==> src/rtl/uart_pkg.sv <==
// ---------------------------------------------------------------------------
// uart_pkg : shared UART constants and receiver state encoding.  Rev 1.0
// ---------------------------------------------------------------------------
`default_nettype none

package uart_pkg;
   localparam int DEFAULT_CLK_FREQ = 48_000_000;
   localparam int DEFAULT_BAUD     = 115_200;

   typedef enum logic [2:0] {
      IDLE  = 3'd0,
      START = 3'd1,
      DATA  = 3'd2,
      STOP  = 3'd3,
      BREAK = 3'd4
   } rx_state_t;
endpackage

`default_nettype wire

==> src/rtl/sync_ff2.sv <==
// ---------------------------------------------------------------------------
// sync_ff2 : two-flop synchroniser for an asynchronous input.  Rev 1.0
// ---------------------------------------------------------------------------
`default_nettype none

module sync_ff2 #(
   parameter logic RESET_VAL = 1'b1
) (
   input  logic clk,
   input  logic reset_n,
   input  logic d,
   output logic q
);
   logic meta;

   always_ff @(posedge clk) begin
      if (!reset_n) begin
         meta <= RESET_VAL;
         q    <= RESET_VAL;
      end else begin
         meta <= d;
         q    <= meta;
      end
   end
endmodule

`default_nettype wire

==> src/rtl/uart_rx.sv <==
// ---------------------------------------------------------------------------
// uart_rx : 8N1 receiver with valid/ready byte output, framing/overrun flags. Rev 1.0
// ---------------------------------------------------------------------------
`default_nettype none

module uart_rx
   import uart_pkg::*;
#(
   parameter int CLK_FREQ = DEFAULT_CLK_FREQ,
   parameter int BAUD     = DEFAULT_BAUD
) (
   input  logic       clk_48mhz,
   input  logic       reset_n,
   input  logic       rx_in,
   output logic [7:0] rx_data,
   output logic       rx_valid,
   input  logic       rx_ready,
   output logic       frame_err,
   output logic       overrun,
   output logic       busy
);
   localparam int CLKS_PER_BIT = CLK_FREQ / BAUD;
   localparam int HALF_BIT     = CLKS_PER_BIT / 2;
   localparam int CNT_W        = $clog2(CLKS_PER_BIT);
   localparam logic [CNT_W-1:0] HALF_END = CNT_W'(HALF_BIT - 1);
   localparam logic [CNT_W-1:0] BIT_END  = CNT_W'(CLKS_PER_BIT - 1);

   logic             rx_s;
   rx_state_t        state, state_n;
   logic [CNT_W-1:0] clk_cnt, cnt_n;
   logic [2:0]       bit_idx, idx_n;
   logic [7:0]       shift, shift_n;
   logic             byte_done, done_n;
   logic             ferr_n;

   sync_ff2 #(.RESET_VAL(1'b1)) u_sync (
      .clk     (clk_48mhz),
      .reset_n (reset_n),
      .d       (rx_in),
      .q       (rx_s)
   );

   always_ff @(posedge clk_48mhz) begin
      if (!reset_n) begin
         state     <= IDLE;
         clk_cnt   <= '0;
         bit_idx   <= '0;
         shift     <= '0;
         byte_done <= 1'b0;
         frame_err <= 1'b0;
      end else begin
         state     <= state_n;
         clk_cnt   <= cnt_n;
         bit_idx   <= idx_n;
         shift     <= shift_n;
         byte_done <= done_n;
         frame_err <= ferr_n;
      end
   end

   always_comb begin
      state_n = state;
      cnt_n   = clk_cnt + 1'b1;
      idx_n   = bit_idx;
      shift_n = shift;
      done_n  = 1'b0;
      ferr_n  = 1'b0;
      case (state)
         IDLE: begin
            cnt_n = '0;
            if (!rx_s) state_n = START;
         end
         START: begin
            // Mid-start check rejects low glitches shorter than half a bit
            if (clk_cnt == HALF_END) begin
               cnt_n   = '0;
               idx_n   = '0;
               state_n = rx_s ? IDLE : DATA;
            end
         end
         DATA: begin
            if (clk_cnt == BIT_END) begin
               cnt_n   = '0;
               shift_n = {rx_s, shift[7:1]};
               idx_n   = bit_idx + 3'd1;
               if (bit_idx == 3'd7) state_n = STOP;
            end
         end
         STOP: begin
            if (clk_cnt == BIT_END) begin
               cnt_n   = '0;
               state_n = rx_s ? IDLE : BREAK;
               done_n  = rx_s;
               ferr_n  = !rx_s;
            end
         end
         BREAK: begin
            cnt_n = '0;
            if (rx_s) state_n = IDLE;
         end
         default: state_n = IDLE;
      endcase
   end

   // A same-cycle handshake frees the holding register for the new byte
   always_ff @(posedge clk_48mhz) begin
      if (!reset_n) begin
         rx_data  <= 8'h00;
         rx_valid <= 1'b0;
         overrun  <= 1'b0;
      end else begin
         overrun <= 1'b0;
         if (byte_done) begin
            if (!rx_valid || rx_ready) begin
               rx_data  <= shift;
               rx_valid <= 1'b1;
            end else begin
               overrun <= 1'b1;
            end
         end else if (rx_valid && rx_ready) begin
            rx_valid <= 1'b0;
         end
      end
   end

   assign busy = (state != IDLE);
endmodule

`default_nettype wire

==> config.mk <==
export PLATFORM = asap7
export DESIGN_NAME = uart_rx
export DESIGN_NICKNAME = d
export VERILOG_FILES = /design/src/rtl/uart_pkg.sv /design/src/rtl/sync_ff2.sv /design/src/rtl/uart_rx.sv
export SDC_FILE = /design/constraint.sdc
export NUM_CORES = 1
export LEC_CHECK = 0
export ABC_CLOCK_PERIOD_IN_PS = 250
export BUFFER_PORTS_ARGS = -buffer_cell BUFx2_ASAP7_75t_R
export CORE_ASPECT_RATIO = 0.6
export CORE_MARGIN = 1
export CORE_UTILIZATION = 55
export CORNER = BC
export CTS_BUF_LIST = BUFx2_ASAP7_75t_R
export CTS_CLUSTER_SIZE = 40
export DETAILED_ROUTE_END_ITERATION = 12
export PLACE_DENSITY = 0.76
export SETUP_SLACK_MARGIN = 40.0
export SKIP_LAST_GASP = 1
export SYNTH_ARGS = -nofsm -noshare
export SYNTH_HDL_FRONTEND = slang
export SYNTH_HIERARCHICAL = 1
export SYNTH_MINIMUM_KEEP_SIZE = 0
export SYNTH_SLANG_ARGS = --single-unit
==> constraint.sdc <==
# times in ps, capacitances in fF
create_clock -name clk_48mhz -period 250 [get_ports clk_48mhz]
set_clock_uncertainty 5 [all_clocks]
set_input_delay 50 -clock clk_48mhz [delete_from_list [all_inputs] [get_ports clk_48mhz]]
set_output_delay 50 -clock clk_48mhz [all_outputs]
set_load 0.5 [all_outputs]
==> asap7_excerpts/config.mk <==
# Some lines of asap7/config.mk
# A value set with ?= is a default, which the design's own settings replace.
export DONT_USE_CELLS          = *x1p*_ASAP7* *xp*_ASAP7*
export DONT_USE_CELLS          += SDF* ICG*
export PLACE_DENSITY ?= 0.60
export MIN_ROUTING_LAYER       ?= M2
export MIN_CLK_ROUTING_LAYER   ?= M4
export MAX_ROUTING_LAYER       ?= M7
==> asap7_excerpts/tech.lef <==
# Some lines of asap7/lef/asap7_tech_1x_201209.lef
LAYER M1
  TYPE ROUTING ;
  DIRECTION VERTICAL ;
  PITCH 0.036 ;
  WIDTH 0.018 ;
END M1
LAYER M2
  TYPE ROUTING ;
  DIRECTION HORIZONTAL ;
  WIDTH 0.018 ;
  PITCH 0.045 0.036 ;
END M2
LAYER M3
  TYPE ROUTING ;
  DIRECTION VERTICAL ;
  PITCH 0.036 ;
  WIDTH 0.018 ;
END M3
LAYER M4
  TYPE ROUTING ;
  DIRECTION HORIZONTAL ;
  PITCH 0.048 ;
  WIDTH 0.024 ;
END M4
LAYER M5
  TYPE ROUTING ;
  DIRECTION VERTICAL ;
  PITCH 0.048 ;
  WIDTH 0.024 ;
END M5
LAYER M6
  TYPE ROUTING ;
  DIRECTION HORIZONTAL ;
  PITCH 0.064 ;
  WIDTH 0.032 ;
END M6
LAYER M7
  TYPE ROUTING ;
  DIRECTION VERTICAL ;
  PITCH 0.064 ;
  WIDTH 0.032 ;
  TYPE ROUTING ;
  DIRECTION VERTICAL ;
END M7
# Some lines of asap7/lef/asap7sc7p5t_28_R_1x_220121a.lef
SITE asap7sc7p5t
  CLASS CORE ;
  SIZE 0.054 BY 0.270 ;
END asap7sc7p5t
==> asap7_excerpts/setRC.tcl <==
# Some lines of asap7/setRC.tcl
# kohm/um and fF/um, for estimates until the routed wires are extracted.
set_layer_rc -layer M2 -resistance 4.62311E-02 -capacitance 1.84542E-01
set_layer_rc -layer M3 -resistance 3.63251E-02 -capacitance 1.53955E-01
set_layer_rc -layer M4 -resistance 2.03083E-02 -capacitance 1.89434E-01
set_layer_rc -layer M5 -resistance 1.93005E-02 -capacitance 1.71593E-01
set_layer_rc -layer M6 -resistance 1.18619E-02 -capacitance 1.76146E-01
set_layer_rc -layer M7 -resistance 1.25311E-02 -capacitance 1.47030E-01
set_wire_rc -signal -resistance 3.23151E-02 -capacitance 1.73323E-01
set_wire_rc -clock -resistance 5.13971E-02 -capacitance 1.44549E-01
==> asap7_excerpts/cells.lib <==
/* Excerpt of the cell library that the flow read, with its values unchanged. Cells: for some kinds
   of gate, the type with the most instances after synthesis of the first run. Some cells of the
   worst setup path after layout of the first run are included. Some of that path's arcs have their
   delay table, with only the index points near the path's slews and loads. All files have the units
   and conditions of the first. Other cells, attributes and tables are omitted. */
/* asap7/lib/NLDM/asap7sc7p5t_AO_RVT_FF_nldm_211120.lib.gz */
library (asap7sc7p5t_AO_RVT_FF_nldm_211120) {
  delay_model : table_lookup;
  capacitive_load_unit (1,ff);
  leakage_power_unit : "1pW";
  time_unit : "1ps";
  voltage_unit : "1V";
  nom_temperature : 0;
  nom_voltage : 0.77;
  operating_conditions (PVT_0P77V_0C) {
    process : 1;
    temperature : 0;
    voltage : 0.77;
  }
  lu_table_template (delay_template_7x7_x1) {
    variable_1 : input_net_transition;
    variable_2 : total_output_net_capacitance;
  }
  cell (AOI211x1_ASAP7_75t_R) {
    area : 0.17496;
    pin (Y) {
      direction : output;
      function : "(!A1 * !B * !C) + (!A2 * !B * !C)";
      timing () {
        related_pin : "A2";
        timing_sense : negative_unate;
        timing_type : combinational;
        cell_rise (delay_template_7x7_x1) {
          index_1 ("10, 20, 40");
          index_2 ("0.72, 1.44");
          values ( \
            "10.3902, 13.2441", \
            "11.7207, 14.8588", \
            "13.521, 17.0448" \
          );
        }
      }
    }
    pin (A1) {
      direction : input;
      capacitance : 0.91577;
    }
    pin (A2) {
      direction : input;
      capacitance : 0.997;
    }
    pin (B) {
      direction : input;
      capacitance : 0.975073;
    }
    pin (C) {
      direction : input;
      capacitance : 1.05968;
    }
  }
}
/* asap7/lib/NLDM/asap7sc7p5t_INVBUF_RVT_FF_nldm_220122.lib.gz */
library (asap7sc7p5t_INVBUF_RVT_FF_nldm_211120) {
  lu_table_template (delay_template_7x7_x1) {
    variable_1 : input_net_transition;
    variable_2 : total_output_net_capacitance;
  }
  cell (BUFx6f_ASAP7_75t_R) {
    area : 0.1458;
    pin (Y) {
      direction : output;
      function : "A";
      timing () {
        related_pin : "A";
        timing_sense : positive_unate;
        timing_type : combinational;
        cell_fall (delay_template_7x7_x1) {
          index_1 ("10, 20");
          index_2 ("5.76, 11.52, 23.04");
          values ( \
            "14.9841, 17.745, 22.5971", \
            "18.0847, 20.795, 25.6444" \
          );
        }
      }
    }
    pin (A) {
      direction : input;
      capacitance : 1.33316;
    }
  }
  cell (INVx1_ASAP7_75t_R) {
    area : 0.04374;
    leakage_power () {
      value : 32.6162;
    }
    pin (Y) {
      direction : output;
      function : "!A";
    }
    pin (A) {
      direction : input;
      capacitance : 0.683716;
    }
  }
}
/* asap7/lib/NLDM/asap7sc7p5t_OA_RVT_FF_nldm_211120.lib.gz */
library (asap7sc7p5t_OA_RVT_FF_nldm_211120) {
  lu_table_template (delay_template_7x7_x1) {
    variable_1 : input_net_transition;
    variable_2 : total_output_net_capacitance;
  }
  cell (OA211x2_ASAP7_75t_R) {
    area : 0.11664;
    leakage_power () {
      value : 109.87;
    }
    pin (Y) {
      direction : output;
      function : "(A1 * B * C) + (A2 * B * C)";
      timing () {
        related_pin : "A2";
        timing_sense : positive_unate;
        timing_type : combinational;
        cell_rise (delay_template_7x7_x1) {
          index_1 ("10, 20");
          index_2 ("1.44, 2.88");
          values ( \
            "20.1129, 22.9737", \
            "22.9453, 25.7867" \
          );
        }
      }
    }
    pin (A1) {
      direction : input;
      capacitance : 0.541166;
    }
    pin (A2) {
      direction : input;
      capacitance : 0.570419;
    }
    pin (B) {
      direction : input;
      capacitance : 0.437017;
    }
    pin (C) {
      direction : input;
      capacitance : 0.447261;
    }
  }
}
/* asap7/lib/NLDM/asap7sc7p5t_SIMPLE_RVT_FF_nldm_211120.lib.gz */
library (asap7sc7p5t_SIMPLE_RVT_FF_nldm_250407) {
  lu_table_template (delay_template_7x7) {
    variable_1 : input_net_transition;
    variable_2 : total_output_net_capacitance;
  }
  cell (NAND2x1_ASAP7_75t_R) {
    area : 0.08748;
    cell_leakage_power : 73.0228;
    leakage_power () {
      value : 73.0228;
    }
    pin (Y) {
      direction : output;
      function : "(!A) + (!B)";
    }
    pin (A) {
      direction : input;
      capacitance : 1.07898;
    }
    pin (B) {
      direction : input;
      capacitance : 1.08055;
    }
  }
  cell (OR3x1_ASAP7_75t_R) {
    area : 0.08748;
    cell_leakage_power : 72.8067;
    leakage_power () {
      value : 72.8067;
    }
    pin (Y) {
      direction : output;
      function : "(A) + (B) + (C)";
    }
    pin (A) {
      direction : input;
      capacitance : 0.653695;
    }
    pin (B) {
      direction : input;
      capacitance : 0.613187;
    }
    pin (C) {
      direction : input;
      capacitance : 0.646268;
    }
  }
  cell (OR5x1_ASAP7_75t_R) {
    area : 0.11664;
    pin (Y) {
      direction : output;
      function : "(A) + (B) + (C) + (D) + (E)";
      timing () {
        related_pin : "C";
        timing_sense : positive_unate;
        timing_type : combinational;
        cell_fall (delay_template_7x7) {
          index_1 ("10, 20");
          index_2 ("1.44, 2.88, 5.76");
          values ( \
            "33.8577, 39.0094, 47.5047", \
            "35.6496, 40.7989, 49.2955" \
          );
        }
      }
      timing () {
        related_pin : "E";
        timing_sense : positive_unate;
        timing_type : combinational;
        cell_fall (delay_template_7x7) {
          index_1 ("10, 20");
          index_2 ("0.72, 1.44, 2.88");
          values ( \
            "32.3439, 35.5111, 40.6736", \
            "33.7983, 36.968, 42.1233" \
          );
        }
      }
    }
    pin (A) {
      direction : input;
      capacitance : 0.56734;
    }
    pin (B) {
      direction : input;
      capacitance : 0.522478;
    }
    pin (C) {
      direction : input;
      capacitance : 0.520474;
    }
    pin (D) {
      direction : input;
      capacitance : 0.52088;
    }
    pin (E) {
      direction : input;
      capacitance : 0.561649;
    }
  }
}
/* asap7/lib/NLDM/asap7sc7p5t_SEQ_RVT_FF_nldm_220123.lib */
library (asap7sc7p5t_SEQ_RVT_FF_nldm_220123) {
  lu_table_template (delay_template_7x7) {
    variable_1 : input_net_transition;
    variable_2 : total_output_net_capacitance;
  }
  cell (DFFHQNx1_ASAP7_75t_R) {
    area : 0.2916;
    leakage_power () {
      value : 150.698;
    }
    pin (QN) {
      direction : output;
      function : "IQN";
    }
    pin (CLK) {
      direction : input;
      capacitance : 0.52201;
    }
    pin (D) {
      direction : input;
      capacitance : 0.62135;
    }
    ff (IQN,IQNN) {
      clocked_on : "CLK";
      next_state : "!D";
    }
  }
  cell (DFFHQNx2_ASAP7_75t_R) {
    area : 0.30618;
    pin (QN) {
      direction : output;
      function : "IQN";
      timing () {
        related_pin : "CLK";
        timing_sense : non_unate;
        timing_type : rising_edge;
        cell_fall (delay_template_7x7) {
          index_1 ("20, 40, 80");
          index_2 ("1.44, 2.88");
          values ( \
            "44.188, 48.2708", \
            "48.1432, 52.2227", \
            "53.3144, 57.3981" \
          );
        }
      }
    }
    pin (CLK) {
      direction : input;
      capacitance : 0.521959;
    }
    pin (D) {
      direction : input;
      capacitance : 0.621553;
    }
    ff (IQN,IQNN) {
      clocked_on : "CLK";
      next_state : "!D";
    }
  }
}
## Yosys cells after proc, flatten, opt, wreduce, memory -nomap -nowiden

Index checks and enable logic that the tools add are counted.

| cells by class | value |
|---|---|
| bitwise gates (word level) | 0 |
| shift-type cells | 0 |
| div/mod/pow operators | 0 |
| add/sub/neg operators | 2 |
| reductions and logical operators | 17 |
| eq/ne operators | 14 |
| order comparisons | 0 |
| muxes and demuxes | 19 |
| $mul | 0 |

Operators by type and width:

| operator | count |
|---|---|
| 3-bit 2-to-1 mux | 9 |
| 9-bit one-hot mux with 3 select lines | 1 |
| 9-bit 2-to-1 mux | 2 |
| 3-bit one-hot mux with 5 select lines | 1 |
| 2-bit != test, second input constant | 5 |
| 9-bit by 1-bit adder with 9-bit output, second input constant | 1 |
| 9-bit by 8-bit == test with 1-bit output, second input constant | 1 |
| 9-bit == test, second input constant | 1 |
| 2-bit AND reduction | 4 |
| 3-bit by 2-bit == test with 1-bit output, second input constant | 2 |
| 3-bit == test, second input constant | 2 |
| 3-bit one-hot mux with 2 select lines | 1 |
| 3-bit AND reduction | 2 |
| 6-bit AND reduction | 1 |
| 1-bit 2-to-1 mux | 4 |
| 2-bit by 1-bit != test with 1-bit output, second input constant | 2 |
| 2-bit nonzero test | 2 |
| 2-bit OR reduction | 2 |
| 3-bit by 1-bit adder with 3-bit output, second input constant | 1 |
| 3-bit by 1-bit == test with 1-bit output, second input constant | 1 |
| 3-bit zero test | 1 |
| 3-bit nonzero test | 1 |
| 1-bit zero test | 2 |
| 2-bit 2-to-1 mux | 1 |
| 2 further kinds | 2 |

| word-level totals | value |
|---|---|
| input port bits | 4 |
| memories | 0 |
| bits in registers | 37 |
| latch bits | 0 |
| memory bits (writable) | 0 |
| bits in read-only memories | 0 |
| output and inout bits | 12 |

## Longest topological paths before layout

Gate-level depths: netlist of the first run.

| logic depth | value |
|---|---|
| word-level depth | 4 |
| gate-level depth with buffers | 8 |
| gate-level depth less buffers | 6 |

## Modules after synthesis

The synthesis of the first run kept the hierarchy.

Modules (own cells, without submodules):

| module | sequential area each (µm²) | times used | cells each | area an instance (µm²) |
|---|---|---|---|---|
| uart_rx | 10.206 | 1 | 173 | 22.395 |
| sync_ff2 | 0.583 | 1 | 6 | 0.977 |

## Worst setup path before layout of the first run

OpenSTA, ideal clock, no wires.

| timing | value |
|---|---|
| path kind | reg2reg |
| start point | reg clk_cnt[0] |
| end point | reg shift[6] |
| clock period less this slack | 233.6 ps |
| required time | 229.8 ps |
| stages on the path, launching flop included | 8 |
| setup slack | 16.4 ps |
| arrival time | 213.4 ps |
| setup time | 15.2 ps |
| cells stage by stage | DFFHQNx1 -> OR5x1 -> OR5x1 -> OR2x2 -> BUFx6f -> BUFx6f -> NAND2x1 -> OA211x2 |

| on the way | value |
|---|---|
| word-level cells in the longest chain between the ends | 2 |

Ends and longest elaborated chain:

| what | line | text |
|---|---|---|
| start, declared | uart_rx.sv:30 | `logic [CNT_W-1:0] clk_cnt, cnt_n;` |
| start signal, assigned | uart_rx.sv:53 | `clk_cnt <= cnt_n;` |
| 9-bit == test | uart_rx.sv:82 | `if (clk_cnt == BIT_END) begin` |
| 2-bit AND reduction (no source line) | - |  |
| end signal, assigned | uart_rx.sv:55 | `shift <= shift_n;` |
| end, declared | uart_rx.sv:32 | `logic [7:0] shift, shift_n;` |

No other way between the ends.
A chain may end at the register's enable or synchronous reset.

## Worst setup path in the final report of the first run

| timing | value |
|---|---|
| start point | reg clk_cnt[1] |
| end point | reg bit_idx[2] |

| on the way | value |
|---|---|
| word-level cells in the longest chain between the ends | 3 |

Ends and longest elaborated chain:

| what | line | text |
|---|---|---|
| 9-bit == test / 9-bit by 8-bit == test with 1-bit output (equally long branches) | uart_rx.sv:82, uart_rx.sv:75 |  |
| 2-bit != test (no source line) | - |  |
| 3-bit AND reduction (no source line) * | - |  |
| end signal, assigned | uart_rx.sv:54 | `bit_idx <= idx_n;` |
| end, declared | uart_rx.sv:31 | `logic [2:0] bit_idx, idx_n;` |

Every way passes the cells marked *; elsewhere a longest branch is shown, timed or not.

## The excerpt's cells in the synthesized netlist of the first run

Cells by type:

| cell type | count | area of all instances (µm²) |
|---|---|---|
| DFFHQNx1 | 37 | 10.789 |
| INVx1 | 32 | 1.400 |
| OA211x2 | 18 | 2.100 |
| NAND2x1 | 18 | 1.575 |
| OR3x1 | 12 | 1.050 |
| OR5x1 | 4 | 0.467 |
| BUFx6f | 2 | 0.292 |
| AOI211x1 | 1 | 0.175 |
| types not in the excerpt (17) | 55 | 5.526 |
| total | 179 | 23.372 |

## Worst setup path after layout of the first run, arc by arc

Loads are pin plus wire capacitance. Wire resistance can move a delay away from a plain table lookup.

| start of the path | value |
|---|---|
| path kind | reg2reg |
| clock arrival at the launching flip-flop | 37.3 ps |

Arcs:

| cell type | arc | edges | wire delay to the input (ps) | slew at the input (ps) | output load (fF) | arc delay (ps) | output arrival (ps) |
|---|---|---|---|---|---|---|---|
| DFFHQNx2 | CLK -> QN | rise -> fall | 0.0 | 23.2 | 2.55 | 47.9 | 85.1 |
| OR5x1 | C -> Y | fall -> fall | 0.3 | 19.8 | 1.87 | 37.0 | 122.5 |
| OR5x1 | E -> Y | fall -> fall | 0.3 | 18.2 | 2.29 | 39.7 | 162.4 |
| OR2x2 | A -> Y | fall -> fall | 0.2 | 20.3 | 3.20 | 22.9 | 185.5 |
| BUFx6f | A -> Y | fall -> fall | 0.2 | 12.7 | 10.70 | 17.5 | 203.2 |
| AOI211x1 | A2 -> Y | fall -> rise | 1.3 | 14.3 | 0.64 | 10.6 | 215.1 |
| OA211x2 | A2 -> Y | rise -> rise | 0.0 | 17.0 | 0.71 | 20.6 | 235.8 |

| at the end point | value |
|---|---|
| arrival time | 235.9 ps |
| required time | 275.8 ps |
| setup slack | 39.9 ps |

==> results of run 1 <==
[worst paths after layout]
kind	startpoint	endpoint	slack (ps)	depth (start not counted)
max	clk_cnt[1]	bit_idx[2]	40	6
min	rx_in	u_sync/meta	15	3
max reg2reg	clk_cnt[1]	bit_idx[2]	40	6
min reg2reg	u_sync/meta	u_sync/q	30	1
[metrics by stage]
step                      std cells  util [%]  setup WS, ps  total power [mW]
after floorplan                 179         -          17.4             0.381
after global placement          226      61.9          30.0             0.391
after detailed placement        226      61.9          26.6             0.392
after CTS                       237      64.1          40.9             0.496
after global routing            240      64.9          35.4             0.512
final                           240      64.9          39.9             0.498
[worst max-delay path, cell delays in order, from the launching register on]
cell	delay [ps]
DFFHQNx2	48
OR5x1	37
OR5x1	40
OR2x2	23
BUFx6f	17
AOI211x1	11
OA211x2	21
[state kept, by name, indices dropped and copies added, names as in the netlist, 3 cells and up]
| name | count |
|---|---|
| rx_data | 8 |
| clk_cnt | 9 |
| shift | 8 |
| state | 3 |
| bit_idx | 3 |
[cells in the mapped netlist (3+ instances only)]
cell / count / share of area [%]
INVx1: 32 / 6.0
OR5x1: 4 / 2.0
OA211x2: 18 / 9.0
OA21x2: 4 / 1.7
BUFx2: 5 / 1.6
NOR2x1: 4 / 1.5
NAND2x1: 18 / 6.7
AND3x1: 11 / 4.1
OR4x1: 3 / 1.3
AO32x1: 3 / 1.5
DFFHQNx1: 37 / 46
OR3x1: 12 / 4.5
OR2x2: 3 / 1.1
AND2x2: 8 / 3.0
[cells in the final DEF, fill, tap and decap left out, drive strengths merged]
cell	instances
OAI21	1
AOI211	1
NOR2	4
NAND3	1
XNOR2	2
AOI21	2
NAND2	20
AND5	2
OA21	4
AO32	3
AND3	11
OR3	12
XOR2	2
AND2	8
BUF	31
INV	34
OR2	3
OR5	4
OR4	3
OA211	18
AO21	1
DFFHQN	37
[power by group through the flow]
stage / Sequential, mW / Clock [mW] / Combinational (mW)
after floorplan: 0.262 / 0 / 0.119
after global placement: 0.269 / 0 / 0.122
after detailed placement: 0.270 / 0 / 0.123
after CTS: 0.257 / 0.105 / 0.134
after global routing: 0.259 / 0.111 / 0.142
final: 0.258 / 0.103 / 0.137
[cells by family after synthesis]
kind of cell,Yosys count,synth area share (%)
AOI/OAI and AO/OA,30,14.8
xor gates and xnor gates,4,2.74
and+or+nand+nor,68,27.2
DFF,37,46.2
buffers and inverters,40,9.05
[cell type report]
| type | count | share of cell area, % |
|---|---|---|
| Clock buffer | 6 | 1.66 |
| Clock inverter | 1 | 0.221 |
| Inverter | 33 | 5.52 |
| Timing Repair Buffer | 25 | 7.68 |
| Multi-Input combinational cell | 102 | 39.9 |
| Sequential cell | 37 | 41.0 |
| Tap cell | 36 | 3.98 |
[layer usage]
metal | up-vias | part of all wire [%]
M7 | - | 0
M6 | 0 | 0
M5 | 0 | 2.1
M4 | 13 | 12
M3 | 105 | 40
M2 | 824 | 45
M1 | 648 | -
[repair_timing]
action | 4_1_cts | 5_1_grt
resized for setup | 2 | 2
endpoints found under the setup margin | 15 | 15
cloned | 0 | 1
pin swaps | 2 | 3
setup buffers | 4 | 2
==> results.sh, run 1 <==
export IMPL_sw_frac_of_total_pct=31.2
export IMPL_required_ps=276
export IMPL_fillers=214
export IMPL_ys_seq_area_share_pct=46.2
export IMPL_wl_m2_um=172
export IMPL_clkLatencyLatePin_ps=38
export IMPL_synth_warnings=33
export IMPL_post_drt_wl_per_cell_um=1.58
export IMPL_wirelength_um=379
export IMPL_p_leak_nw=17.5
export IMPL_grt_use_m3_pct=11.2
export IMPL_drive_above_1_share_pct=37.3
export IMPL_dp_hpwl_um=266
export IMPL_start_util_pct=57.5
export IMPL_use_m2_pct=16.9
export IMPL_grt_pass1_wl_um=642
export IMPL_path_max_fanout=9
export IMPL_drc=0
export IMPL_seqPwrFrac_pct=51.8
export IMPL_cts_tree="built"
export IMPL_finalMaxSlewViolations=0
export IMPL_wl_m3_um=152
export IMPL_io_pins=16
export IMPL_cap_violations=0
export IMPL_grt_pass1_vias=1463
export IMPL_seq_area_sq_um=10.8
export IMPL_grt_setup_unrepaired="yes"
export IMPL_combPwrFrac_pct=27.5
export IMPL_hold_class="primary input to flop"
export IMPL_arrival_ps=236
export IMPL_clkTransAtPathRegs_ps=23
export IMPL_n_antenna_cell=0
export IMPL_setup_viol=0
export IMPL_dpl_cell_area_sq_um=25.2
export IMPL_cts_sinks=37
export IMPL_ctsHoldBuffers=0
export IMPL_nets=208
export IMPL_die_h_um=7.05
export IMPL_fin_area_sq_um=26.4
export IMPL_overflow=0
export IMPL_cts_max_level=2
export IMPL_grt_usage_pct=6.78
export IMPL_clock_fmax_mhz=4760
export IMPL_power_internal_mw=0.343
export IMPL_area_growth_pct=12.9
export IMPL_finalHoldViolCount=0
export IMPL_coreArea_sq_um=40.7
export IMPL_m4WireLength_um=45
export IMPL_synth_ff_type="DFFHQNx1"
export IMPL_slew_headroom_pct=83.2
export IMPL_synth_area_sq_um=23.4
export IMPL_synth_fp_nets=183
export IMPL_die_area_sq_um=73.4
export IMPL_synthCells=179
export IMPL_fin_crit_ps=210
export IMPL_clkPwrFrac_pct=20.7
export IMPL_grt_max_degree=19
export IMPL_cts_root_buf="BUFx2"
export IMPL_cp_start_kind="flop"
export IMPL_period_share_pct=84.0
export IMPL_ir_drop_mv=5.83
export IMPL_async_reset_ff_share_pct=0
export IMPL_io_buffer_count=15
export IMPL_tns_ps=0
export IMPL_die_w_um=10.4
export IMPL_clock_path_buffers=2
export IMPL_crit_type="flop to flop"
export IMPL_postRouteAntennaNets=0
export IMPL_syn_avg_cell_area_sq_um=0.131
export IMPL_numCtsBuffers=5
export IMPL_busiest_layer="M2"
export IMPL_dr_total_vias=1590
export IMPL_gp_congestion=0.561
export IMPL_worst_pin_slew_ps=53.9
export IMPL_fp_row_count=18
export IMPL_first_pass_iters=2
export IMPL_yosysUniqueCellTypes=25
export IMPL_ys_ff_latch=37
export IMPL_hold_slack_ps=14.6
export IMPL_grtUsagem4_pct=3.42
export IMPL_p_sw_mw=0.155
export IMPL_vias_per_cell=6.63
export IMPL_multiInputGateArea_sq_um=10.5
export IMPL_status="complete, no violations"
export IMPL_drt_initial_drc_count=31
export IMPL_end_kind="flop"
export IMPL_p_per_area_nw_per_um2=18900
Note: power is estimated with default switching activity, not from simulation.
==> inputs of run 2 (changes only) <==
Settings changed: ABC_CLOCK_PERIOD_IN_PS 250 to 190, PLACE_DENSITY 0.76 to 0.79.
Clock period 250 ps to 190 ps, I/O delays scaled along.
==> run 2 against run 1 <==
- the flow now finishes with violations (setup timing)
- critical path depth did not move
- via count increased by 4.1%
- sequential power rose by 27%
- global-route usage is 0.20 points higher
- fmax rose by 3.7%
- utilization increased by 4.4 points
- hold slack worse by 1.9 ps
- setup slack worse by 53 ps
- clock power is 43% higher
- final cell count up 7.5%
- count of clock-buffer cells in the layout down 1
- critical path type unchanged
- largest cell class unchanged
==> results.sh, run 2 (synthesis gave the netlist of run 1 again) <==
export IMPL_io_buffer_count=15
export IMPL_clock_fmax_mhz=4930
export IMPL_total_power_mw=0.721
export IMPL_io_pins=16
export IMPL_r2r_setup_slack_ps=-13
export IMPL_ir_drop_mv=8.62
export IMPL_worst_pin_slew_ps=42.7
export IMPL_violations="setup timing"
export IMPL_drc=0
export IMPL_period_share_pct=107
export IMPL_end_kind="flop"
export IMPL_coreArea_sq_um=40.7
export IMPL_largestRegisters="clk_cnt x9, rx_data x8, shift x8"
export IMPL_seqPwrFrac_pct=45.5
export IMPL_status="finished, violations left"
export IMPL_post_drt_wl_per_cell_um=1.56
export IMPL_r2r_end="bit_idx[2]"
export IMPL_gp_congestion=0.546
export IMPL_combPwrFrac_pct=34.2
export IMPL_nets=225
export IMPL_cp_start_kind="flop"
export IMPL_clkLatencyLatePin_ps=39
export IMPL_fp_row_count=18
export IMPL_dr_total_vias=1655
export IMPL_cts_sinks=37
export IMPL_fin_crit_ps=203
export IMPL_finalMaxSlewViolations=0
export IMPL_cts_max_level=2
export IMPL_cp_endpoint="bit_idx[2]"
export IMPL_vias_per_cell=6.41
export IMPL_setup_slack_ps=-12.7
export IMPL_hold_start="reset_n"
export IMPL_n_antenna_cell=0
export IMPL_die_area_sq_um=73.4
export IMPL_reg2reg_from="clk_cnt[2]"
export IMPL_top_register="clk_cnt"
export IMPL_rr_worst_depth=6
export IMPL_numCtsBuffers=5
export IMPL_drive_above_1_share_pct=43.7
export IMPL_clkTransAtPathRegs_ps=27
export IMPL_grt_max_degree=23
export IMPL_arrival_ps=229
export IMPL_postRouteAntennaNets=0
export IMPL_cap_violations=0
export IMPL_required_ps=217
export IMPL_grt_pass1_vias=1552
export IMPL_power_internal_mw=0.491
export IMPL_tns_ps=-218
export IMPL_setup_viol=24
export IMPL_cts_tree="built"
export IMPL_start_util_pct=57.5
export IMPL_wirelength_um=402
export IMPL_layout_common_cells="35 x DFFHQNx1, 31 x INVx1, 26 x BUFx3, 19 x BUFx2, 18 x OA211x2"
export IMPL_slew_headroom_pct=86.6
export IMPL_p_per_area_nw_per_um2=25600
export IMPL_first_pass_iters=2
export IMPL_final_common_cell="DFFHQNx1"
export IMPL_largest_reg_flops=9
export IMPL_p_sw_mw=0.229
export IMPL_crit_type="flop to flop"
export IMPL_p_leak_nw=20.0
export IMPL_fin_util_pct=69.2
export IMPL_overflow=0
export IMPL_hold_path_cell_count=2
export IMPL_die_h_um=7.05
export IMPL_clkPwrFrac_pct=20.4
export IMPL_cp_startpoint="clk_cnt[2]"
export IMPL_path_max_fanout=4
export IMPL_drt_initial_drc_count=59
export IMPL_cts_root_buf="BUFx2"
export IMPL_area_growth_pct=20.5
export IMPL_grt_usage_pct=6.98
export IMPL_hold_class="primary input to flop"
export IMPL_grt_pass1_wl_um=672
export IMPL_sw_frac_of_total_pct=31.8
export IMPL_grt_setup_unrepaired="yes"
export IMPL_clock_path_buffers=2
export IMPL_dp_hpwl_um=288
export IMPL_die_w_um=10.4
export IMPL_finalHoldViolCount=0
run 2: cell types whose count changed in the layout (fill, tap and decap cells not counted), sizes merged:
cell	change
BUF	+16
INV	+2
run 2: power groups by stage:
stage | clock network, mW | logic (mW) | registers, mW
floorplan | 0 | 0.158 | 0.345
global placement | 0 | 0.204 | 0.344
detailed placement | 0 | 0.209 | 0.344
CTS | 0.147 | 0.237 | 0.328
global route | 0.156 | 0.255 | 0.329
finish | 0.147 | 0.246 | 0.328
run 2: worst max-delay path: stages (launching register included):
cell      delay, ps
DFFHQNx1         45
OR5x1            36
OR5x1            37
OR2x2            24
BUFx3            17
AOI211x1         10
OA211x2          21
run 2: area by class of cell:
type,instances,area (sq um)
multi-input combinational,102,10.7
tap,36,1.05
clock buffer,5,0.365
clock inverter,3,0.204
timing repair buffer,42,3.59
inverter,33,1.49
sequential,37,10.8
fill,201,12.5
run 2: through the flow:
stage	setup WS, ps	hold slack (ps)	std cells	cell area (sq um)
after floorplan	-42.5	27.4	179	23.4
after detailed placement	-20.1	29.9	241	26.5
after CTS	-14.3	0.938	255	27.8
after global routing	-17.4	11.2	258	28.2
after global placement	-17.8	28.8	241	26.5
final	-12.7	12.6	258	28.2
run 2: worst min-delay path by stage:
stage / to / slack, ps
floorplan: u_sync/q / 27
global placement: u_sync/q / 29
detailed placement: u_sync/q / 30
CTS: u_sync/meta / 0.9
global route: state[0] / 11
finish: state[0] / 13
run 2: layer usage:
| metal | routed length (um) | GRT usage, % | part of all wire [%] | vias up |
|---|---|---|---|---|
| M3 | 181 | 13.1 | 45 | 96 |
| M2 | 172 | 16.4 | 43 | 863 |
| M5 | 9 | 1.78 | 2.2 | 0 |
| M7 | 0 | 0 | 0 | - |
| M4 | 38 | 2.83 | 9.5 | 13 |
| M6 | 0 | 0 | 0 | 0 |
| M1 | - | - | - | 683 |
run 2: timing repair:
action | 4_1_cts | 5_1_grt
setup buffers | 6 | 2
setup endpoints to repair | 28 | 28
pin swaps | 7 | 1
gates resized for setup | 6 | 4
hold endpoints to repair | 0 | 1
hold buffers | 0 | 1
==> inputs of run 3 (changes only) <==
Settings changed: GPL_ROUTABILITY_DRIVEN set to 0, REMOVE_ABC_BUFFERS set to 1.
==> run 3 against run 2 <==
- the run still ends with setup timing unresolved
- utilization rose by 0.29 points
- via count rose by 4.3%
- count of clock-buffer cells in the layout did not move
- final cell count rose by 0.39%
- cell area rose by 0.41%
- sequential share of layout area fell by 0.16 points
- largest power group unchanged
- register-to-register slack barely moved
==> results.sh, run 3 (synthesis gave the netlist of run 1 again) <==
export IMPL_status="finished, violations left"
export IMPL_violations="setup timing"
export IMPL_grt_setup_unrepaired="yes"
export IMPL_p_per_area_nw_per_um2=25500
export IMPL_io_pins=16
export IMPL_cts_root_buf="BUFx2"
export IMPL_dp_hpwl_um=291
export IMPL_p_leak_nw=20.1
export IMPL_grt_pass1_vias=1576
export IMPL_die_w_um=10.4
export IMPL_vias_per_cell=6.66
export IMPL_worst_pin_slew_ps=61.9
export IMPL_grt_usage_pct=7.06
export IMPL_path_max_fanout=5
export IMPL_grt_max_degree=19
export IMPL_finalMaxSlewViolations=0
export IMPL_overflow=0
export IMPL_n_antenna_cell=0
export IMPL_fin_crit_ps=204
export IMPL_seqPwrFrac_pct=46.3
export IMPL_cap_violations=0
export IMPL_hold_class="primary input to flop"
export IMPL_drt_initial_drc_count=34
export IMPL_clock_path_buffers=2
export IMPL_arrival_ps=232
export IMPL_drive_above_1_share_pct=43.5
export IMPL_seq_area_sq_um=10.8
export IMPL_power_internal_mw=0.492
export IMPL_postRouteAntennaNets=0
export IMPL_combPwrFrac_pct=34.3
export IMPL_layout_common_cells="35 x DFFHQNx1, 31 x INVx1, 24 x BUFx3, 20 x BUFx2, 18 x OA211x2"
export IMPL_tns_ps=-183
export IMPL_largest_reg_flops=9
export IMPL_numCtsBuffers=5
export IMPL_total_power_mw=0.721
export IMPL_setup_slack_ps=-13.9
export IMPL_slew_headroom_pct=80.7
export IMPL_nets=226
export IMPL_area_growth_pct=21.0
export IMPL_cp_start_kind="flop"
export IMPL_first_pass_iters=2
export IMPL_period_share_pct=107
export IMPL_start_util_pct=57.5
export IMPL_largestRegisters="clk_cnt x9, rx_data x8, shift x8"
export IMPL_drc=0
export IMPL_clkPwrFrac_pct=19.4
export IMPL_die_area_sq_um=73.4
export IMPL_fp_row_count=18
export IMPL_dr_total_vias=1726
export IMPL_cts_sinks=37
export IMPL_required_ps=218
export IMPL_cts_tree="built"
export IMPL_post_drt_wl_per_cell_um=1.61
export IMPL_fillers=213
export IMPL_clkLatencyLatePin_ps=38
export IMPL_sw_frac_of_total_pct=31.7
export IMPL_ir_drop_mv=7.44
export IMPL_clock_fmax_mhz=4900
export IMPL_p_sw_mw=0.229
export IMPL_setup_viol=23
export IMPL_finalHoldViolCount=0
export IMPL_wirelength_um=416
export IMPL_crit_type="flop to flop"
export IMPL_top_register="clk_cnt"
export IMPL_multiInputGateArea_sq_um=10.8
export IMPL_cts_max_level=2
export IMPL_die_h_um=7.05
export IMPL_coreArea_sq_um=40.7
export IMPL_dp_slack_ps=-24.0
export IMPL_end_kind="flop"
export IMPL_clkTransAtPathRegs_ps=26
export IMPL_grt_pass1_wl_um=681
export IMPL_final_common_cell="DFFHQNx1"
export IMPL_io_buffer_count=15
## run 3: power groups by stage
stage	sequential (mW)	combinational, mW	clock, mW
4_1_cts	0.335	0.237	0.141
2_1_floorplan	0.350	0.139	0
3_3_place_gp	0.346	0.195	0
3_5_place_dp	0.347	0.200	0
6_report	0.334	0.247	0.140
5_1_grt	0.335	0.257	0.152
## run 3: worst paths after layout
| path | startpoint | end | slack [ps] | cells past startpoint |
|---|---|---|---|---|
| worst min register to register | u_sync/meta | u_sync/q | 30 | 1 |
| worst max register to register | clk_cnt[2] | state[2] | -14 | 6 |
| worst min-delay path | rx_in | u_sync/meta | 13 | 4 |
| worst max-delay path | clk_cnt[2] | state[2] | -14 | 6 |
## run 3: routing by layer
layer	global-route usage (%)	wire [um]
M2	17.3	177
M4	2.50	41
M7	0	0
M3	12.8	189
M6	0	0
M5	1.95	8
## run 3: final cells by class
class,instances,area share [%]
Timing Repair Buffer,42,12.8
Multi-Input combinational cell,103,38.1
Tap cell,36,3.71
Sequential cell,37,38.2
Inverter,33,5.21
Clock buffer,5,1.29
Clock inverter,3,0.619
## run 3: critical path: stages (launching register included)
cell and delay [ps]:
DFFHQNx1 45, OR5x1 36, OR5x1 35, BUFx3 20
OR5x1 34, OA21x2 15, NOR2x1 7
## run 3: timing repair
item                       4_1_cts  5_1_grt
hold buffers                     0        1
setup endpoints to repair       27       27
setup buffers                    5        2
cloned                           1        1
gates resized for setup          8        1
pin swaps                       14        9
hold endpoints to repair         0        1
## run 3: stage by stage
step	hold WS [ps]	utilization (%)	cells	cell area, sq um
after floorplan	27.4	-	172	22.7
after global placement	29.0	65.3	241	26.6
after detailed placement	29.5	65.3	241	26.6
after CTS	0.972	68.7	255	27.9
after global routing	11.7	69.5	259	28.3
final	13.3	69.5	259	28.3
